## src/rtl/bitmanip_ctrl_pkg.sv

```systemverilog
// Shared types for the bitmanip issue controller: opcode map, FSM states,
// the operation register layout and the opcode-to-one-hot decoder.
package bitmanip_ctrl_pkg;

   localparam logic [4:0] OP_CLMUL   = 5'd0;
   localparam logic [4:0] OP_CLMULH  = 5'd1;
   localparam logic [4:0] OP_XPERM_N = 5'd2;
   localparam logic [4:0] OP_XPERM_B = 5'd3;
   localparam logic [4:0] OP_ROR     = 5'd4;
   localparam logic [4:0] OP_ROL     = 5'd5;
   localparam logic [4:0] OP_RORI    = 5'd6;
   localparam logic [4:0] OP_ANDN    = 5'd7;
   localparam logic [4:0] OP_ORN     = 5'd8;
   localparam logic [4:0] OP_XNOR    = 5'd9;
   localparam logic [4:0] OP_PACK    = 5'd10;
   localparam logic [4:0] OP_PACKU   = 5'd11;
   localparam logic [4:0] OP_PACKH   = 5'd12;
   localparam logic [4:0] OP_GREVI   = 5'd13;
   localparam logic [4:0] OP_SHFL    = 5'd14;
   localparam logic [4:0] OP_UNSHFL  = 5'd15;

   typedef enum logic [1:0] {
      IDLE = 2'd0,
      EXEC = 2'd1,
      RESP = 2'd2
   } state_t;

   typedef struct packed {
      logic [4:0]  op;
      logic [6:0]  imm;
      logic [31:0] rs1;
      logic [31:0] rs2;
      logic        id;
   } op_reg_t;

   function automatic logic op_is_illegal(input logic [4:0] op);
      return op[4];
   endfunction

   // Opcode k selects one-hot bit 15-k; opcodes 16-31 decode to all-zero.
   function automatic logic [15:0] decode_op(input logic [4:0] op);
      logic [15:0] onehot;
      onehot = '0;
      if (!op[4]) onehot[4'd15 - op[3:0]] = 1'b1;
      return onehot;
   endfunction

endpackage

```

## src/rtl/bitmanip_rr_arb.sv

```systemverilog
// Two-input round-robin arbiter; ptr is the requester that wins a tie and
// moves to the loser only when a grant is actually taken (advance).
module bitmanip_rr_arb #(
   parameter bit PRIO_RESET = 1'b0
) (
   input  logic       clk,
   input  logic       rst,
   input  logic [1:0] valid,
   input  logic       advance,
   output logic [1:0] grant,
   output logic       ptr
);

   always_comb begin
      // NOTE: every always_comb output gets a default first so no path can infer a latch.
      grant = 2'b00;
      case (valid)
         2'b01:   grant = 2'b01;
         2'b10:   grant = 2'b10;
         2'b11:   grant = ptr ? 2'b10 : 2'b01;
         default: grant = 2'b00;
      endcase
   end

   always_ff @(posedge clk) begin
      if (rst)
         ptr <= PRIO_RESET;
      else if (advance && (grant != 2'b00))
         ptr <= grant[0];
   end

endmodule

```

## src/rtl/bitmanip_issue_ctrl.sv

```systemverilog
// Shares one bitmanip datapath between two requesters: arbitrate, decode, execute
// for one cycle, then return a tagged response. Option: BITMANIP_ISSUE_ILLEGAL_CHK_EN.
module bitmanip_issue_ctrl
   import bitmanip_ctrl_pkg::*;
#(
   parameter bit PRIO_RESET = 1'b0
) (
   input  logic        clk,
   input  logic        rst,
   input  logic        req0_valid,
   output logic        req0_ready,
   input  logic [4:0]  req0_op,
   input  logic [6:0]  req0_imm,
   input  logic [31:0] req0_rs1,
   input  logic [31:0] req0_rs2,
   input  logic        req1_valid,
   output logic        req1_ready,
   input  logic [4:0]  req1_op,
   input  logic [6:0]  req1_imm,
   input  logic [31:0] req1_rs1,
   input  logic [31:0] req1_rs2,
   output logic        resp_valid,
   input  logic        resp_ready,
   output logic [31:0] resp_rd,
   output logic        resp_id,
   output logic        resp_err,
   output logic [22:0] bm_instruction,
   output logic [31:0] bm_rs1,
   output logic [31:0] bm_rs2,
   input  logic [31:0] bm_rd
);

   state_t     state, state_nxt;
   op_reg_t    op_q;
   logic       can_accept;
   logic       take;
   logic [1:0] grant;
   logic       prio;
   logic       win_id;
   logic       illegal;

   assign can_accept = !rst && ((state == IDLE) || ((state == RESP) && resp_ready));
   assign req0_ready = can_accept & grant[0];
   assign req1_ready = can_accept & grant[1];
   assign take       = req0_ready | req1_ready;
   assign win_id     = (req0_valid && req1_valid) ? prio : req1_valid;
   assign illegal    = op_is_illegal(op_q.op);
   assign resp_valid = (state == RESP);

   bitmanip_rr_arb #(
      .PRIO_RESET(PRIO_RESET)
   ) u_arb (
      .clk    (clk),
      .rst    (rst),
      .valid  ({req1_valid, req0_valid}),
      .advance(can_accept),
      .grant  (grant),
      .ptr    (prio)
   );

   always_ff @(posedge clk) begin
      // NOTE: sequential state uses non-blocking assignments only.
      if (rst) state <= IDLE;
      else     state <= state_nxt;
   end

   always_comb begin
      state_nxt = state;
      case (state)
         IDLE:    if (take) state_nxt = EXEC;
         EXEC:    state_nxt = RESP;
         RESP:    if (resp_ready) state_nxt = take ? EXEC : IDLE;
         default: state_nxt = IDLE;
      endcase
   end

   // NOTE: the operation register is not reset; it is only observed in EXEC,
   // which is always entered through a load.
   always_ff @(posedge clk) begin
      if (take) begin
         op_q.op  <= win_id ? req1_op  : req0_op;
         op_q.imm <= win_id ? req1_imm : req0_imm;
         op_q.rs1 <= win_id ? req1_rs1 : req0_rs1;
         op_q.rs2 <= win_id ? req1_rs2 : req0_rs2;
         op_q.id  <= win_id;
      end
   end

   always_comb begin
      bm_instruction = '0;
      bm_rs1         = '0;
      bm_rs2         = '0;
      if (state == EXEC) begin
`ifdef BITMANIP_ISSUE_ILLEGAL_CHK_EN
         if (!illegal) begin
            bm_instruction = {op_q.imm, decode_op(op_q.op)};
            bm_rs1         = op_q.rs1;
            bm_rs2         = op_q.rs2;
         end
`else
         bm_instruction = {op_q.imm, decode_op(op_q.op)};
         bm_rs1         = op_q.rs1;
         bm_rs2         = op_q.rs2;
`endif
      end
   end

   // Result is captured at the end of EXEC and then held through RESP.
   always_ff @(posedge clk) begin
      if (rst) begin
         resp_rd <= '0;
         resp_id <= 1'b0;
      end else if (state == EXEC) begin
         resp_rd <= illegal ? 32'h0 : bm_rd;
         resp_id <= op_q.id;
      end
   end

`ifdef BITMANIP_ISSUE_ILLEGAL_CHK_EN
   logic err_q;

   always_ff @(posedge clk) begin
      if (rst)                 err_q <= 1'b0;
      else if (state == EXEC)  err_q <= illegal;
   end

   assign resp_err = err_q;
`else
   assign resp_err = 1'b0;
`endif

endmodule
```

## config.mk

```make
export PLATFORM = ihp-sg13g2
export DESIGN_NAME = bitmanip_issue_ctrl
export DESIGN_NICKNAME = d
export VERILOG_FILES = /design/src/rtl/bitmanip_ctrl_pkg.sv /design/src/rtl/bitmanip_rr_arb.sv /design/src/rtl/bitmanip_issue_ctrl.sv
export SDC_FILE = /design/constraint.sdc
export NUM_CORES = 1
export LEC_CHECK = 0
export ABC_AREA = 1
export BUFFER_PORTS_ARGS = -buffer_cell sg13g2_buf_2
export CORE_MARGIN = 17
export CORE_UTILIZATION = 35
export DETAILED_ROUTE_END_ITERATION = 7
export GPL_TIMING_DRIVEN = 0
export SETUP_SLACK_MARGIN = 0.5
export SYNTH_ARGS = -nofsm -noshare
export SYNTH_HDL_FRONTEND = slang
export SYNTH_SLANG_ARGS = --single-unit
```

## constraint.sdc

```tcl
create_clock -name clk -period 2.73 [get_ports clk]
set_input_delay 0.1365 -clock clk [delete_from_list [all_inputs] [get_ports clk]]
set_output_delay 0.1365 -clock clk [all_outputs]
set_load 0.1 [all_outputs]
```

## ihp-sg13g2_excerpts/config.mk

```make
# From ihp-sg13g2/config.mk (excerpt)
# A value set with ?= is a default, which the design's own settings replace.
export DONT_USE_CELLS += \
sg13g2_lgcp_1 \
sg13g2_sighold \
sg13g2_slgcp_1 \
sg13g2_dfrbp_2
export CORE_MARGIN ?= 17.5
export PLACE_DENSITY ?= 0.65
export MIN_ROUTING_LAYER    ?= Metal2
export MAX_ROUTING_LAYER    ?= Metal5
```

## ihp-sg13g2_excerpts/tech.lef

```lef
# From ihp-sg13g2/lef/sg13g2_tech.lef (excerpt)
LAYER Metal1
  TYPE ROUTING ;
  DIRECTION HORIZONTAL ;
  PITCH 0.42 ;
  WIDTH 0.16 ;
END Metal1
LAYER Metal2
  TYPE ROUTING ;
  DIRECTION VERTICAL ;
  PITCH 0.48 ;
  WIDTH 0.20 ;
END Metal2
LAYER Metal3
  TYPE ROUTING ;
  DIRECTION HORIZONTAL ;
  PITCH 0.42 ;
  WIDTH 0.20 ;
END Metal3
LAYER Metal4
  TYPE ROUTING ;
  DIRECTION VERTICAL ;
  PITCH 0.48 ;
  WIDTH 0.20 ;
END Metal4
LAYER Metal5
  TYPE ROUTING ;
  DIRECTION HORIZONTAL ;
  PITCH 0.42 ;
  WIDTH 0.20 ;
END Metal5
# From ihp-sg13g2/lef/sg13g2_stdcell.lef (excerpt)
SITE CoreSite
  CLASS CORE ;
  SIZE 0.48 BY 3.78 ;
END CoreSite
```

## ihp-sg13g2_excerpts/setRC.tcl

```tcl
# From ihp-sg13g2/setRC.tcl (excerpt)
# Resistance in kohm and capacitance in pF, per um of wire. Final timing uses extracted values instead.
set_layer_rc -layer Metal2 -resistance 2.53519E-03 -capacitance 1.69121E-04
set_layer_rc -layer Metal3 -resistance 1.54329E-03 -capacitance 1.82832E-04
set_layer_rc -layer Metal4 -resistance 6.31424E-04 -capacitance 1.66454E-04
set_layer_rc -layer Metal5 -resistance 6.84051E-04 -capacitance 8.57431E-05
set_wire_rc -signal -resistance 2.07259E-03 -capacitance 1.73072E-04
set_wire_rc -clock -resistance 2.48603E-03 -capacitance 1.44812E-04
```

## ihp-sg13g2_excerpts/cells.lib

```liberty
/* An excerpt, not the whole library; the values are those that the flow read. It holds, for a
   selection of cell families, the type with the most instances after synthesis (run 1). It also
   covers part of the worst setup path after synthesis (run 1). Delay tables are given for some arcs
   of that path. The other tables are samples, cut to their first index points. Other cells,
   attributes and tables are omitted. */
/* ihp-sg13g2/lib/sg13g2_stdcell_typ_1p20V_25C.lib */
library (sg13g2_stdcell_typ_1p20V_25C) {
  delay_model : table_lookup;
  capacitive_load_unit (1,pf);
  leakage_power_unit : "1pW";
  time_unit : "1ns";
  voltage_unit : "1V";
  nom_temperature : 25;
  nom_voltage : 1.2;
  operating_conditions (sg13g2_stdcell_typ_1p20V_25C) {
    process : 1;
    temperature : 25;
    voltage : 1.2;
  }
  power_lut_template (POWER_7x7ds1) {
    variable_1 : input_transition_time;
    variable_2 : total_output_net_capacitance;
  }
  lu_table_template (TIMING_DELAY_7x7ds1) {
    variable_1 : input_net_transition;
    variable_2 : total_output_net_capacitance;
  }
  power_lut_template (passive_POWER_7x1ds1) {
    variable_1 : input_transition_time;
  }
  cell (sg13g2_a22oi_1) {
    area : 10.8486;
    cell_leakage_power : 138.865;
    pin (Y) {
      direction : "output";
      function : "!((A1*A2)+(B1*B2))";
    }
    pin (A1) {
      direction : "input";
      capacitance : 0.00310361;
      rise_capacitance : 0.00308057;
      fall_capacitance : 0.00312665;
    }
    pin (A2) {
      direction : "input";
      capacitance : 0.00309569;
      rise_capacitance : 0.00314706;
      fall_capacitance : 0.00304433;
    }
    pin (B1) {
      direction : "input";
      capacitance : 0.00303787;
      rise_capacitance : 0.00317505;
      fall_capacitance : 0.0029007;
    }
    pin (B2) {
      direction : "input";
      capacitance : 0.00301539;
      rise_capacitance : 0.00307879;
      fall_capacitance : 0.002952;
    }
  }
  cell (sg13g2_dfrbpq_1) {
    area : 48.9888;
    cell_leakage_power : 510.516;
    pin (Q) {
      direction : "output";
      function : "IQ";
    }
    pin (CLK) {
      direction : "input";
      capacitance : 0.00276968;
      rise_capacitance : 0.00296935;
      fall_capacitance : 0.00253673;
      internal_power () {
        rise_power (passive_POWER_7x1ds1) {
          index_1 ("0.0186, 0.0966");
          values ( \
            "0.0110468, 0.0106605" \
          );
        }
      }
    }
    pin (D) {
      direction : "input";
      capacitance : 0.00141962;
      rise_capacitance : 0.00140953;
      fall_capacitance : 0.00142972;
    }
    pin (RESET_B) {
      direction : "input";
      capacitance : 0.00508666;
      rise_capacitance : 0.00509659;
      fall_capacitance : 0.00507838;
    }
    ff (IQ,IQN) {
      clear : "RESET_B'";
      clocked_on : "CLK";
      next_state : "D";
    }
  }
  cell (sg13g2_inv_2) {
    area : 7.2576;
    pin (Y) {
      direction : "output";
      function : "!(A)";
      timing () {
        related_pin : "A";
        timing_sense : negative_unate;
        timing_type : combinational;
        cell_fall (TIMING_DELAY_7x7ds1) {
          index_1 ("0.0186, 0.0966, 0.174, 0.3294, 0.6408, 1.263, 2.5074");
          index_2 ("0.001, 0.0468, 0.078, 0.1296, 0.216, 0.36, 0.6");
          values ( \
            "0.0173028, 0.0716669, 0.106156, 0.163123, 0.258475, 0.417396, 0.68226", \
            "0.0342181, 0.117249, 0.15504, 0.213225, 0.308645, 0.46743, 0.732307", \
            "0.0429622, 0.15119, 0.195612, 0.259395, 0.357625, 0.516723, 0.781222", \
            "0.0539328, 0.201876, 0.259013, 0.336465, 0.4471, 0.613105, 0.878538", \
            "0.0687964, 0.27678, 0.354385, 0.456963, 0.594909, 0.787725, 1.07158", \
            "0.0883517, 0.380479, 0.491683, 0.632519, 0.819937, 1.06572, 1.40555", \
            "0.113438, 0.515765, 0.676644, 0.88139, 1.14059, 1.48104, 1.92428" \
          );
        }
      }
    }
    pin (A) {
      direction : "input";
      capacitance : 0.00567488;
      rise_capacitance : 0.0057764;
      fall_capacitance : 0.00557335;
    }
  }
  cell (sg13g2_nand2_1) {
    area : 7.2576;
    cell_leakage_power : 81.2456;
    pin (Y) {
      direction : "output";
      function : "!(A*B)";
      internal_power () {
        related_pin : "B";
        rise_power (POWER_7x7ds1) {
          index_1 ("0.0186, 0.0966, 0.174");
          index_2 ("0.001, 0.0234, 0.039");
          values ( \
            "0.00191815, 0.00206323, 0.00203896", \
            "0.00176814, 0.00192937, 0.00193448", \
            "0.00188254, 0.00186873, 0.00190522" \
          );
        }
      }
    }
    pin (A) {
      direction : "input";
      capacitance : 0.00288593;
      rise_capacitance : 0.00292764;
      fall_capacitance : 0.00284422;
    }
    pin (B) {
      direction : "input";
      capacitance : 0.00297812;
      rise_capacitance : 0.00309603;
      fall_capacitance : 0.0028602;
    }
  }
  cell (sg13g2_nand3_1) {
    area : 9.072;
    pin (Y) {
      direction : "output";
      function : "!(A*B*C)";
      timing () {
        related_pin : "A";
        timing_sense : negative_unate;
        timing_type : combinational;
        cell_fall (TIMING_DELAY_7x7ds1) {
          index_1 ("0.0186, 0.0966, 0.174, 0.3294, 0.6408, 1.263, 2.5074");
          index_2 ("0.001, 0.0234, 0.039, 0.0648, 0.108, 0.18, 0.3");
          values ( \
            "0.0439296, 0.180243, 0.273306, 0.426913, 0.684112, 1.11264, 1.82685", \
            "0.0694206, 0.217081, 0.310674, 0.464647, 0.722055, 1.15111, 1.86538", \
            "0.0856332, 0.252329, 0.347774, 0.502035, 0.759518, 1.18809, 1.90242", \
            "0.108146, 0.311207, 0.416124, 0.575859, 0.834069, 1.2623, 1.97746", \
            "0.140848, 0.401689, 0.527262, 0.708536, 0.98259, 1.41476, 2.12781", \
            "0.187646, 0.531913, 0.692326, 0.915855, 1.23504, 1.70455, 2.43509", \
            "0.254861, 0.712685, 0.926169, 1.21319, 1.61689, 2.17871, 2.99382" \
          );
        }
      }
    }
    pin (A) {
      direction : "input";
      capacitance : 0.00287977;
      rise_capacitance : 0.00291574;
      fall_capacitance : 0.0028438;
    }
    pin (B) {
      direction : "input";
      capacitance : 0.00300949;
      rise_capacitance : 0.00311491;
      fall_capacitance : 0.00290407;
    }
    pin (C) {
      direction : "input";
      capacitance : 0.00297917;
      rise_capacitance : 0.00310025;
      fall_capacitance : 0.00285809;
    }
  }
  cell (sg13g2_nor2b_1) {
    area : 9.072;
    cell_leakage_power : 130.258;
    pin (Y) {
      direction : "output";
      function : "!(A+!B_N)";
    }
    pin (A) {
      direction : "input";
      capacitance : 0.00292348;
      rise_capacitance : 0.00299738;
      fall_capacitance : 0.00284958;
    }
    pin (B_N) {
      direction : "input";
      capacitance : 0.00226593;
      rise_capacitance : 0.00229613;
      fall_capacitance : 0.00223574;
    }
  }
  cell (sg13g2_nor3_1) {
    area : 9.072;
    pin (Y) {
      direction : "output";
      function : "!(A+B+C)";
      timing () {
        related_pin : "C";
        timing_sense : negative_unate;
        timing_type : combinational;
        cell_rise (TIMING_DELAY_7x7ds1) {
          index_1 ("0.0186, 0.0966, 0.174, 0.3294, 0.6408, 1.263, 2.5074");
          index_2 ("0.001, 0.0234, 0.039, 0.0648, 0.108, 0.18, 0.3");
          values ( \
            "0.05497, 0.255903, 0.392517, 0.618077, 0.995398, 1.62475, 2.67217", \
            "0.079928, 0.28532, 0.42247, 0.648649, 1.02742, 1.6559, 2.70405", \
            "0.0963977, 0.315647, 0.452484, 0.678887, 1.0568, 1.68655, 2.73439", \
            "0.11943, 0.375461, 0.516709, 0.74326, 1.12112, 1.75048, 2.79877", \
            "0.152682, 0.473243, 0.633798, 0.873176, 1.25466, 1.88333, 2.93113", \
            "0.200094, 0.611651, 0.809913, 1.09075, 1.50509, 2.14683, 3.19143", \
            "0.268871, 0.802406, 1.05985, 1.41127, 1.91209, 2.6306, 3.7215" \
          );
        }
      }
    }
    pin (A) {
      direction : "input";
      capacitance : 0.00301098;
      rise_capacitance : 0.00297013;
      fall_capacitance : 0.00305182;
    }
    pin (B) {
      direction : "input";
      capacitance : 0.00302226;
      rise_capacitance : 0.00301265;
      fall_capacitance : 0.00303188;
    }
    pin (C) {
      direction : "input";
      capacitance : 0.00289876;
      rise_capacitance : 0.00297618;
      fall_capacitance : 0.00282134;
    }
  }
}
```

# Word level (Yosys, flattened, before mapping)
# Index checks and enable logic that the tools add are counted.
# totals
reg_bits	113
in_bits	189
out_inout_bits	124
wordCells	50
# classes
addsub	1
order_cmp	2
n_eq_ne	7
muxes	18
bitwise	3
reduce_logical	10
# ops
op	count
$mux W32	5
$mux W23	1
$mux W16	1
$pmux W2 S3	2
$mux W7	1
$eq A2 B2 Y1 const B	3
$mux W2	3
$logic_and A1 B1 Y1	5
$lt A4 B5 Y1 const B	1
$mux W5	1
$demux W1 S4	1
$eq A2 B1 Y1 const B	2
$ge A4 B1 Y1 const B	1
$sub A4 B4 Y4 const A	1
$mux W1	3
$and A1 B1 Y1	2
$logic_not A2 Y1	1
$ne A2 B1 Y1 const B	1
$ne A2 B2 Y1 const B	1
$reduce_and A2 Y1	1
$reduce_bool A2 Y1	1
$logic_not A1 Y1	1
$logic_or A1 B1 Y1	1
$or A1 B1 Y1	1

# Longest topological paths before layout
# Gate-level depths: netlist (run 1).
# depth
ltp_word	9
mapped_depth	10
ltp_nobuf	7

# Hierarchy
# From an unflattened synthesis (run 1), not the netlist that was laid out.
# unflattened
hier_cells	844
area_unflattened_um2	11848.6
# by_module_without_submodules
mod	instances	cells_per_inst	area_per_inst_um2	seq_area_each_um2
bitmanip_issue_ctrl	1	833	11719.8	5486.7
bitmanip_rr_arb	1	11	128.8	49.0

# Worst setup path before layout (run 1)
# No wires, ideal clock.
# synth_path
path_kind	reg-to-output
start	register state[0]
end	output bm_instruction[13]
arrival_time_ns	1.620
required_time_ns	2.594
setup_slack_ns	0.974
path_stages_with_launch	8
n_path_buf	1
path_cell_list	dfrbpq_1 -> inv_2 -> nor2_2 -> inv_4 -> nor2_2 -> buf_4 -> nand3_1 -> nor3_1
# synth_between
elab_chain_cells	2
# synth_rtl
item	line	rtl
start: declaration	bitmanip_issue_ctrl.sv:33	state_t state, state_nxt;
start signal: assignment	bitmanip_issue_ctrl.sv:64	else state <= state_nxt;
$eq A2 B1 Y1	bitmanip_issue_ctrl.sv:93	if (state == EXEC) begin
$mux W23	bitmanip_issue_ctrl.sv:93	
end: declaration	bitmanip_issue_ctrl.sv:27	output logic [22:0] bm_instruction,
# Every way passes these cells.

# Worst setup path after layout (run 1)
# layout_path
start	register state[0]
end	output bm_rs1[17]
# layout_between
elab_chain_cells	2
# layout_rtl
item	line	rtl
$eq A2 B1 Y1	bitmanip_issue_ctrl.sv:93	
$mux W32	bitmanip_issue_ctrl.sv:93	
end: declaration	bitmanip_issue_ctrl.sv:28	output logic [31:0] bm_rs1,
# Every way passes these cells.

# Cells and area after synthesis (run 1), for the excerpt's cell types
# synth_cells_by_type
lib_cell	count	area_um2
nand2_1	391	2837.7
dfrbpq_1	113	5535.7
nand3_1	84	762.0
nor2b_1	71	644.1
a22oi_1	32	347.2
nor3_1	7	63.5
inv_2	1	7.3
types not in the excerpt (13)	135	1271.9
all cells	834	11469.4

# Worst setup path after synthesis (run 1), arc by arc
# No wires, ideal clock.
# synth_launch
path_kind	reg-to-output
launch_clk_at_ns	0.0000
# synth_arcs
lib_cell	pins	edge_in_out	input_transition_ns	load_pF	arc_delay_ns
dfrbpq_1	CLK -> Q	rise -> rise	0.0000	0.0146	0.1867
inv_2	A -> Y	rise -> fall	0.0692	0.0112	0.0444
nor2_2	B -> Y	fall -> rise	0.0317	0.0268	0.1150
inv_4	A -> Y	rise -> fall	0.1276	0.0170	0.0517
nor2_2	B -> Y	fall -> rise	0.0365	0.0039	0.0449
buf_4	A -> X	rise -> rise	0.0374	0.0200	0.0965
nand3_1	A -> Y	rise -> fall	0.0378	0.0113	0.1141
nor3_1	C -> Y	fall -> rise	0.1199	0.1000	0.9662
# synth_capture
arrival_time_ns	1.6195
required_time_ns	2.5935
setup_slack_ns	0.9740

==> Implementation_results.wiki, run 1 <==
{| class="wikitable"
! Metric !! Value
|-
| Synthesized-area fraction occupied by and/or/nand/nor cells || 0.410
|-
| Most common cell on crit path || sg13g2_buf_1
|-
| TritonCTS Sinks || 113
|-
| Total area of multi-input combinational cells || 5100 um^2
|-
| Area Overhead vs Synth || 55.2%
|-
| Peak fanout along the critical path || 8
|-
| Max-fanout violation count || 1
|-
| Largest cells by area after synthesis || sg13g2_dfrbpq_1 (48%), sg13g2_nand2_1 (25%), sg13g2_nand3_1 (6.6%)
|-
| Max Cap Viol || 0
|-
| Number of vias per cell after detailed routing || 4.92
|-
| Critical path class || flip-flop to primary output
|-
| Wire length of the first global-routing pass || 52500 um
|-
| Clk_skew || 0.00725 ns
|-
| Fraction of layout cells with a size suffix above 1 || 0.289
|-
| Final cycle utilization of the critical path || 0.738
|-
| Slowest cell delay on critical path || 0.23 ns
|-
| Metal4 wirelength from detailed routing || 808 um
|-
| Post-synthesis cell count || 834
|-
| Worst-path clk slew || 0.03 ns
|-
| Vias in the first global route || 7357
|-
| Initial DRC count || 334
|-
| Final Hold Viols || 0
|-
| Synth top area share || 0.483
|-
| Transition time at the pin with the least slew margin || 0.343 ns
|-
| Compound-cell area share of the yosys netlist || 0.0350
|-
| Worst reg-to-reg path cell count || 12
|-
| Dominant combinational cell family by area after synthesis || simple AND/OR/NAND/NOR gates
|-
| Die Span X || 215 um
|-
| Tapcells || 0
|-
| Unrepaired setup endpoints after global routing || false
|-
| Total CTS buffers || 49
|-
| Average cell area after synthesis || 13.8 um^2
|-
| Clock period minus final worst setup slack || 2.01 ns
|-
| Synthesis-stage register bit count || 113
|-
| Final slew viol count || 0
|-
| Yosys warning total || 1
|-
| Metal3 wirelength from detailed routing || 16800 um
|-
| Startpoint type of the worst setup path || flip-flop
|-
| Diode insertion count for antenna repair || 0
|-
| Post-CTS repair timing setup buffer count || 0
|-
| Violated checks || max-fanout violations
|-
| Row count || 47
|-
| Post-placement setup slack || 1.05 ns
|-
| Pre-antenna DRT Iters || 4
|-
| Outcome || finished with violations
|-
| Initial Utilization || 0.358
|-
| Data arrival time of the critical path || 1.88 ns
|-
| Seq/Total Area, Yosys || 0.483
|-
| DRC || 0
|-
| Pin count of the biggest net entering global routing || 17
|-
| Total number of vias || 6992
|-
| Critical path's slowest cell || sg13g2_buf_2
|-
| Post-route antenna net violation count || 0
|-
| Mux cell area share after synthesis || 0
|-
| Average wire length per cell after detail routing || 25.2 um
|-
| Initial antenna violation count || 0
|-
| Power after layout || 0.00639 W
|-
| Endpoint type of the worst setup path || primary output
|-
| Post-Route WL || 35800 um
|-
| Clock root buffer || sg13g2_buf_8
|-
| XOR/XNOR share of the synthesized area || 0
|-
| Fill cell instance count of the final layout || 1865
|-
| Total Neg Setup Slack || 0 ns
|-
| Post-synthesis cell area || 11500 um^2
|-
| Remaining global-route overflow || 0
|-
| IO Count || 313
|-
| Global-route usage over all layers || 0.101
|-
| Total power per unit cell area || 359 nW/um^2
|-
| CP bufs+invs || 7
|-
| Core area || 32100 um^2
|-
| H-tree depth || 5
|-
| Static leakage || 1010 nW
|-
| Maximum achievable frequency || 497 MHz
|-
| Port buffer count || 310
|-
| Post-cts repair resize count || 0
|-
| Max-slew headroom || 0.863
|-
| Die Y-Extent || 215 um
|-
| Setup slack of the critical path after layout || 0.716 ns
|-
| Clock insertion delay at the later pin of the skew report || 0.37 ns
|-
| Total Die Area || 46200 um^2
|-
| Cts hold-fix bufs || 43
|-
| Gpl congestion || 0.586
|-
| Cell taking the most area after synthesis || sg13g2_dfrbpq_1
|-
| Crit. path cell count || 9
|-
| Register area || 5540 um^2
|-
| Clock Tree Buf Depth || 3
|-
| Critical Path RT || 2.59 ns
|-
| Worst Hold Depth || 5
|-
| Min-Delay Path Class || input pin to flip-flop
|-
| Count of distinct cell types in the synthesized netlist || 20
|-
| # setup viols final || 0
|-
| Family with the most delay on the worst path || buffers and inverters
|-
| Metal2 layer wirelength in the final routing || 18100 um
|-
| DPL Wire Length || 27900 um
|-
| Net count, final || 1597
|-
| Worst IR Drop VDD || 11.1 mV
|-
| Cells along the critical path || inv_2 -> nor2_2 -> inv_4 -> buf_2 -> buf_1 -> buf_1 -> buf_1 -> nor2b_1 -> buf_2
|-
| Clock tree from TritonCTS || done
|}
==> cells by family (layout without fill, tap and decap cells) <==
| logic type | Yosys count | in the layout |
|---|---|---|
| AO/OA/AOI/OAI | 38 | 38 |
| AND/OR/NAND/NOR | 604 | 604 |
| flip-flops | 113 | 113 |
| buffers and inverters | 77 | 552 |
| other | 2 | 114 |
==> cell type report <==
class / instances / share of cell area
plain buffers: 63 / 0.0413
clock buffers: 49 / 0.0845
clock inverters: 15 / 0.00459
inverters: 14 / 0.00469
multi-input cells: 642 / 0.287
flip-flops and latches: 113 / 0.311
tie cells: 114 / 0.0465
repair buffers: 411 / 0.221
==> metrics by stage <==
stage	std cells	area [um^2]	utilization	hold WS, ns
after floorplan	946	12300	-	0.260
after global placement	1256	15100	0.471	0.272
after detailed placement	1314	15500	0.484	0.276
after CTS	1421	17800	0.555	0.00101
after global routing	1421	17800	0.555	0.0150
final	1421	17800	0.555	0.0240
==> cell usage after synthesis <==
library cell / count
sg13g2_a21oi_1: 4
sg13g2_a22oi_1: 32
sg13g2_buf_1: 20
sg13g2_buf_2: 28
sg13g2_buf_4: 2
sg13g2_buf_8: 13
sg13g2_dfrbpq_1: 113
sg13g2_inv_1: 12
sg13g2_inv_2: 1
sg13g2_inv_4: 1
sg13g2_nand2_1: 391
sg13g2_nand2_2: 1
sg13g2_nand3_1: 84
sg13g2_nor2_1: 45
sg13g2_nor2_2: 5
sg13g2_nor2b_1: 71
sg13g2_nor3_1: 7
sg13g2_o21ai_1: 2
sg13g2_tiehi: 1
sg13g2_tielo: 1
==> sequential cells by signal (all words and copies together), names as in the netlist <==
name and count:
state 2, resp_id 1, resp_rd 32, u_arb.ptr 1, illegal 1, op_q 76
==> layer usage <==
metal   vias up  global-route usage  part of all wire
Metal1     3777                   -                 -
Metal2     3093               0.238              0.51
Metal3      120               0.171              0.47
Metal4        2             0.00267             0.023
Metal5        -                   0           0.00014
==> final timing paths <==
path               startpoint    endpoint  slack, ns
setup reg to reg    u_arb.ptr    op_q[63]       1.13
hold reg to reg      op_q[48]    op_q[48]       0.28
setup / recovery     state[0]  bm_rs1[17]       0.72
hold / removal    req1_rs1[9]    op_q[42]       0.02
==> worst register-to-register path, stage by stage (launching register included) <==
cell and delay (ns):
sg13g2_dfrbpq_1 0.20, sg13g2_nand2_1 0.05, sg13g2_buf_2 0.11, sg13g2_nand2_1 0.05, sg13g2_buf_2 0.11, sg13g2_buf_8 0.09, sg13g2_buf_1 0.29, sg13g2_buf_8 0.16
sg13g2_buf_1 0.18, sg13g2_nand2_1 0.08, sg13g2_nand2_1 0.04, sg13g2_nand2_1 0.06, sg13g2_nand2_1 0.06
==> power by group <==
| part | internal (W) | switching (W) | total [W] |
|---|---|---|---|
| Combinational | 0.000449 | 0.000781 | 0.00123 |
| Clock | 0.00175 | 0.000698 | 0.00245 |
| Sequential | 0.00262 | 0.0000965 | 0.00272 |
==> layout by cell type (no fill, tap or decap) <==
| master | n |
|---|---|
| sg13g2_nand2_1 | 391 |
| sg13g2_buf_2 | 338 |
| sg13g2_dfrbpq_1 | 113 |
| sg13g2_tiehi | 113 |
| sg13g2_nand3_1 | 84 |
| sg13g2_buf_1 | 78 |
| sg13g2_nor2b_1 | 71 |
| sg13g2_buf_8 | 46 |
| sg13g2_nor2_1 | 45 |
| sg13g2_dlygate4sd3_1 | 43 |
| sg13g2_a22oi_1 | 32 |
| sg13g2_inv_1 | 27 |
| sg13g2_buf_16 | 16 |
| sg13g2_nor3_1 | 7 |
| sg13g2_nor2_2 | 5 |
| sg13g2_a21oi_1 | 4 |
| sg13g2_buf_4 | 2 |
| sg13g2_o21ai_1 | 2 |
| sg13g2_inv_2 | 1 |
| sg13g2_inv_4 | 1 |
| sg13g2_nand2_2 | 1 |
| sg13g2_tielo | 1 |
(Power assumes the default switching activity.)
==> inputs of run 2 (changes only) <==
- clock period: 2.73 -> 1.7 ns (I/O delays scaled with it)
==> run 2 against run 1 <==
  * The run still ends with max-fanout violations unresolved
  * Hold slack worse by 0.011 ns
  * Worst setup slack worse by 0.44 ns
  * First-iteration DRC count up 62%
  * Combinational power up 130%
  * Sequential share of layout area down 6.8 points
  * Wire length up 25%
  * Via count up 19%
  * Clock skew down 0.00059 ns
  * Global-route usage up 2.3 points
  * Critical path depth unchanged
  * Count of clock-buffer cells in the layout unchanged
  * Largest cell class is now non-clock buffers
  * Highest routed layer is now Metal4
==> Implementation_results.wiki, run 2 (synthesized netlist as in run 1, its figures left out) <==
{| class="wikitable"
! Metric !! Value
|-
| Outcome || finished with violations
|-
| Violated checks || max-fanout violations
|-
| Registers with the most flip-flops || op_q x76, resp_rd x32, state x2
|-
| Static leakage || 863 nW
|-
| Metal3 wirelength from detailed routing || 18700 um
|-
| Final cycle utilization of the critical path || 0.836
|-
| Register area || 5540 um^2
|-
| Area Overhead vs Synth || 98.6%
|-
| Vias in the first global route || 8409
|-
| Diode insertion count for antenna repair || 0
|-
| Clock insertion delay at the later pin of the skew report || 0.37 ns
|-
| Global-route usage over all layers || 0.125
|-
| Total Neg Setup Slack || 0 ns
|-
| Total area of multi-input combinational cells || 5620 um^2
|-
| Worst reg-to-reg path cell count || 10
|-
| Highest Signal Layer || Metal4
|-
| Net count, final || 1752
|-
| Max-slew headroom || 0.906
|-
| Pre-antenna DRT Iters || 5
|-
| Min-Delay Path Class || input pin to flip-flop
|-
| Row count || 47
|-
| Unrepaired setup endpoints after global routing || true
|-
| Final slew viol count || 0
|-
| Clk_skew || 0.00666 ns
|-
| DRC || 0
|-
| Pin count of the biggest net entering global routing || 17
|-
| Worst Hold Depth || 5
|-
| Max Cap Viol || 0
|-
| Worst IR Drop VDD || 10.7 mV
|-
| Tapcells || 0
|-
| Total CTS buffers || 49
|-
| DPL Wire Length || 28900 um
|-
| Gpl congestion || 0.595
|-
| Register with the most flip-flops || op_q
|-
| Transition time at the pin with the least slew margin || 0.237 ns
|-
| Die Y-Extent || 215 um
|-
| Max FFs per register || 76
|-
| Clock Tree Buf Depth || 3
|-
| Core area || 32100 um^2
|-
| Total Die Area || 46200 um^2
|-
| Post-route antenna net violation count || 0
|-
| Initial Utilization || 0.358
|-
| Commonest non-fill, non-tap cell in the layout || sg13g2_nand2_1
|-
| Critical path class || flip-flop to primary output
|-
| Peak fanout along the critical path || 5
|-
| Port buffer count || 310
|-
| IO Count || 313
|-
| Fill cell instance count of the final layout || 1396
|-
| Critical Path RT || 1.62 ns
|-
| Metal2 layer wirelength in the final routing || 22900 um
|-
| Clock period minus final worst setup slack || 1.42 ns
|-
| Initial antenna violation count || 0
|-
| Remaining global-route overflow || 0
|-
| Maximum achievable frequency || 703 MHz
|-
| Commonest cells after routing, fill and taps aside || sg13g2_nand2_1 (346), sg13g2_buf_2 (253), sg13g2_dlygate4sd3_1 (177)
|-
| Fraction of layout cells with a size suffix above 1 || 0.384
|-
| Metal4 wirelength from detailed routing || 3050 um
|-
| Final core occ || 0.710
|-
| Total number of vias || 8327
|-
| Max-fanout violation count || 1
|-
| TritonCTS Sinks || 113
|-
| Die Span X || 215 um
|-
| H-tree depth || 5
|-
| Average wire length per cell after detail routing || 28.3 um
|-
| Wire length of the first global-routing pass || 63900 um
|-
| Data arrival time of the critical path || 1.34 ns
|-
| Clock root buffer || sg13g2_buf_8
|-
| Post-Route WL || 44600 um
|-
| Endpoint type of the worst setup path || primary output
|-
| Startpoint type of the worst setup path || flip-flop
|-
| Total power per unit cell area || 491 nW/um^2
|-
| Worst-path clk slew || 0.03 ns
|-
| Number of vias per cell after detailed routing || 5.28
|-
| # setup viols final || 0
|-
| Initial DRC count || 540
|-
| Clock tree from TritonCTS || done
|-
| Final Hold Viols || 0
|}
-- run 2: cell count changes in the layout (fill, tap and decap cells not counted), sizes merged --
cell,previous run,this run
dlygate4sd3,43,177
buf,480,501
-- run 2: final timing paths --
kind                       endpoint  slack, ns         start
hold / removal             op_q[63]       0.01  req0_rs1[30]
setup / recovery  bm_instruction[2]       0.28      state[0]
setup reg to reg        resp_rd[19]       0.44      state[0]
hold reg to reg            op_q[58]       0.28      op_q[58]
-- run 2: critical path, cell delays in order (launching register included) --
cell             delay [ns]
sg13g2_dfrbpq_2        0.20
sg13g2_inv_4           0.03
sg13g2_nor2_2          0.10
sg13g2_inv_4           0.05
sg13g2_nor2_2          0.06
sg13g2_buf_8           0.08
sg13g2_nand3_1         0.08
sg13g2_buf_4           0.11
sg13g2_nor3_2          0.11
sg13g2_buf_8           0.14
-- run 2: power by group --
group	total, W	switching [W]	internal, W
logic	0.00283	0.00145	0.00138
registers	0.00441	0.000197	0.00421
clock network	0.00395	0.00114	0.00281
total	0.0112	0.00279	0.00840
-- run 2: cell type report --
class / count / share of cell area
plain buffers: 63 / 0.0469
clock buffers: 49 / 0.0660
clock inverters: 15 / 0.00358
inverters: 14 / 0.00382
multi-input cells: 642 / 0.247
flip-flops and latches: 113 / 0.243
tie cells: 114 / 0.0363
repair buffers: 566 / 0.354
-- run 2: timing repair --
action | 4_1_cts | 5_1_grt
setup endpoints to repair | 143 | 178
setup buffers | 17 | 4
pin swaps | 5 | 8
hold buffers | 177 | 0
hold endpoints to repair | 108 | 0
resized for setup | 313 | 57
-- run 2: through the flow --
stage	hold slack [ns]	setup WS (ns)	area, um^2	std cells	total power, W
6_report	0.0125	0.278	22800	1576	0.0112
3_5_place_dp	0.236	-0.131	15900	1314	0.00642
3_3_place_gp	0.268	0.377	15500	1256	0.00633
2_1_floorplan	0.208	0.340	12700	946	0.00584
4_1_cts	0.0000502	0.248	22400	1572	0.0111
5_1_grt	0.00811	0.175	22800	1576	0.0115
-- run 2: metal layers --
| layer | global-route usage | vias to the layer above |
|---|---|---|
| Metal5 | 0 | - |
| Metal4 | 0.0112 | 0 |
| Metal3 | 0.187 | 365 |
| Metal2 | 0.315 | 3870 |
| Metal1 | - | 4092 |
==> inputs of run 3 (changes only) <==
- clock period: 1.7 -> 1.5 ns (I/O delays scaled with it)
==> run 3 against run 2 <==
  * The run still ends with max-fanout violations unresolved
  * Register-to-register slack got worse by 0.32 ns
  * Cell count is 0.57% higher
  * Sequential cell count unchanged
  * Combinational power is 19% higher
==> Implementation_results.wiki, run 3 (synthesized netlist as in run 1, its figures left out) <==
{| class="wikitable"
! Metric !! Value
|-
| Sequential fraction of design power || 0.389
|-
| Unrepaired setup endpoints after global routing || true
|-
| Post-Route WL || 44100 um
|-
| Clk_skew || 0.0106 ns
|-
| DRC || 0
|-
| Worst Hold Depth || 5
|-
| Startpoint type of the worst setup path || flip-flop
|-
| Max FFs per register || 76
|-
| Max-fanout violation count || 1
|-
| Violated checks || max-fanout violations
|-
| Gpl congestion || 0.592
|-
| Maximum achievable frequency || 714 MHz
|-
| Clock root buffer || sg13g2_buf_8
|-
| Finished Cell Area || 23400 um^2
|-
| Initial DRC count || 532
|-
| Average wire length per cell after detail routing || 27.9 um
|-
| Cell Area, Placed || 16300 um^2
|-
| Pre-antenna DRT Iters || 4
|-
| Peak fanout along the critical path || 4
|-
| Final slew viol count || 0
|-
| Metal2 layer wirelength in the final routing || 23000 um
|-
| Vias in the first global route || 8541
|-
| Metal3 wirelength from detailed routing || 18600 um
|-
| Number of vias per cell after detailed routing || 5.23
|-
| Power after layout || 0.0129 W
|-
| Worst-path clk slew || 0.02 ns
|-
| Port buffer count || 310
|-
| Commonest cells after routing, fill and taps aside || sg13g2_nand2_1 (308), sg13g2_buf_2 (246), sg13g2_buf_8 (186)
|-
| Initial Utilization || 0.358
|-
| Fraction of power consumed by the clock network || 0.349
|-
| Wire length of the first global-routing pass || 63400 um
|-
| Tapcells || 0
|-
| Row count || 47
|-
| Source of the worst register-to-register timing path || state[0]
|-
| Remaining global-route overflow || 0
|-
| Pin count of the biggest net entering global routing || 17
|-
| Commonest non-fill, non-tap cell in the layout || sg13g2_nand2_1
|-
| Total CTS buffers || 49
|-
| Total number of vias || 8297
|-
| TritonCTS Sinks || 113
|-
| Transition time at the pin with the least slew margin || 0.232 ns
|-
| Min-Delay Path Class || input pin to flip-flop
|-
| Max Cap Viol || 0
|-
| Clock tree from TritonCTS || done
|-
| Final core occ || 0.731
|-
| Final hold slack || 0.0128 ns
|-
| Die Y-Extent || 215 um
|-
| Switching share of total power || 0.250
|-
| Internal Power || 0.00965 W
|-
| H-tree depth || 5
|-
| Start point of the critical path || state[0]
|-
| Clock period minus final worst setup slack || 1.40 ns
|-
| Core area || 32100 um^2
|-
| Post-route antenna net violation count || 0
|-
| Die Span X || 215 um
|-
| Static leakage || 845 nW
|-
| IO Count || 313
|-
| Initial antenna violation count || 0
|-
| Data arrival time of the critical path || 1.33 ns
|-
| Clock Tree Buf Depth || 3
|-
| Net count, final || 1761
|-
| Worst reg-to-reg path cell count || 13
|-
| Switching power of the nets || 0.00321 W
|-
| Highest Signal Layer || Metal4
|-
| Outcome || finished with violations
|-
| Hold Crit Start || req0_imm[5]
|-
| Global-route usage over all layers || 0.122
|-
| Endpoint type of the worst setup path || primary output
|-
| Fraction of layout cells with a size suffix above 1 || 0.413
|-
| Worst IR Drop VDD || 14.0 mV
|-
| Clock insertion delay at the later pin of the skew report || 0.37 ns
|-
| Critical path class || flip-flop to primary output
|-
| # setup viols final || 0
|-
| Max-slew headroom || 0.908
|-
| Register with the most flip-flops || op_q
|-
| Area Overhead vs Synth || 104%
|-
| Proportion of power drawn by combinational gates || 0.262
|-
| Registers with the most flip-flops || op_q x76, resp_rd x32, state x2
|-
| Total Die Area || 46200 um^2
|-
| Diode insertion count for antenna repair || 0
|-
| Final cycle utilization of the critical path || 0.934
|-
| Metal4 wirelength from detailed routing || 2550 um
|-
| Critical Path RT || 1.42 ns
|-
| DPL Wire Length || 28300 um
|-
| Total power per unit cell area || 549 nW/um^2
|-
| Final Hold Viols || 0
|}
-- run 3: power by group through the flow --
stage               sequential, W  clock, W  combinational, W
CTS                       0.00500   0.00449           0.00315
finish                    0.00501   0.00449           0.00337
floorplan                 0.00515         0           0.00168
detailed placement        0.00503         0           0.00246
global placement          0.00501         0           0.00238
global route              0.00505   0.00469           0.00354
-- run 3: timing repair --
action | in CTS | in global routing
pin swaps | 7 | 10
hold endpoints to repair | 108 | 0
resized for setup | 270 | 76
setup endpoints to repair | 190 | 196
setup buffers | 20 | 9
hold buffers | 178 | 0
-- run 3: stage by stage --
step / std cells / setup slack, ns / setup TNS (ns)
after global routing: 1585 / 0.00671 / 0
after floorplan: 946 / 0.150 / 0
final: 1585 / 0.0995 / 0
after detailed placement: 1314 / -0.464 / -18.65
after CTS: 1576 / 0.0874 / 0
after global placement: 1256 / 0.236 / 0
-- run 3: per-layer routing --
metal | vias to the layer above | track usage
Metal1 | 4112 | -
Metal2 | 3828 | 0.307
Metal3 | 357 | 0.187
Metal4 | 0 | 0.00983
Metal5 | - | 0
-- run 3: path summary, 6_finish.rpt --
kind / endpoint / slack, ns
worst max register to register: op_q[16] / 0.12
worst min-delay path: op_q[70] / 0.01
worst max-delay path: bm_instruction[13] / 0.1
worst min register to register: op_q[1] / 0.28
-- run 3: worst max-delay path: stages, from the launching register on --
cell             delay, ns
sg13g2_dfrbpq_2       0.20
sg13g2_inv_4          0.03
sg13g2_nor2_2         0.10
sg13g2_inv_4          0.05
sg13g2_nor2_2         0.06
sg13g2_buf_8          0.08
sg13g2_nand3_1        0.08
sg13g2_buf_4          0.11
sg13g2_nor3_2         0.11
sg13g2_buf_8          0.14
-- run 3: area by class of cell --
class / instances / area, um^2
clock buffer: 49 / 1500
inverter: 14 / 87.1
tie: 114 / 827
timing repair buffer: 575 / 8460
fill: 1329 / 8630
sequential: 113 / 5540
clock inverter: 15 / 81.6
multi-input combinational: 642 / 5760
buffer: 63 / 1180
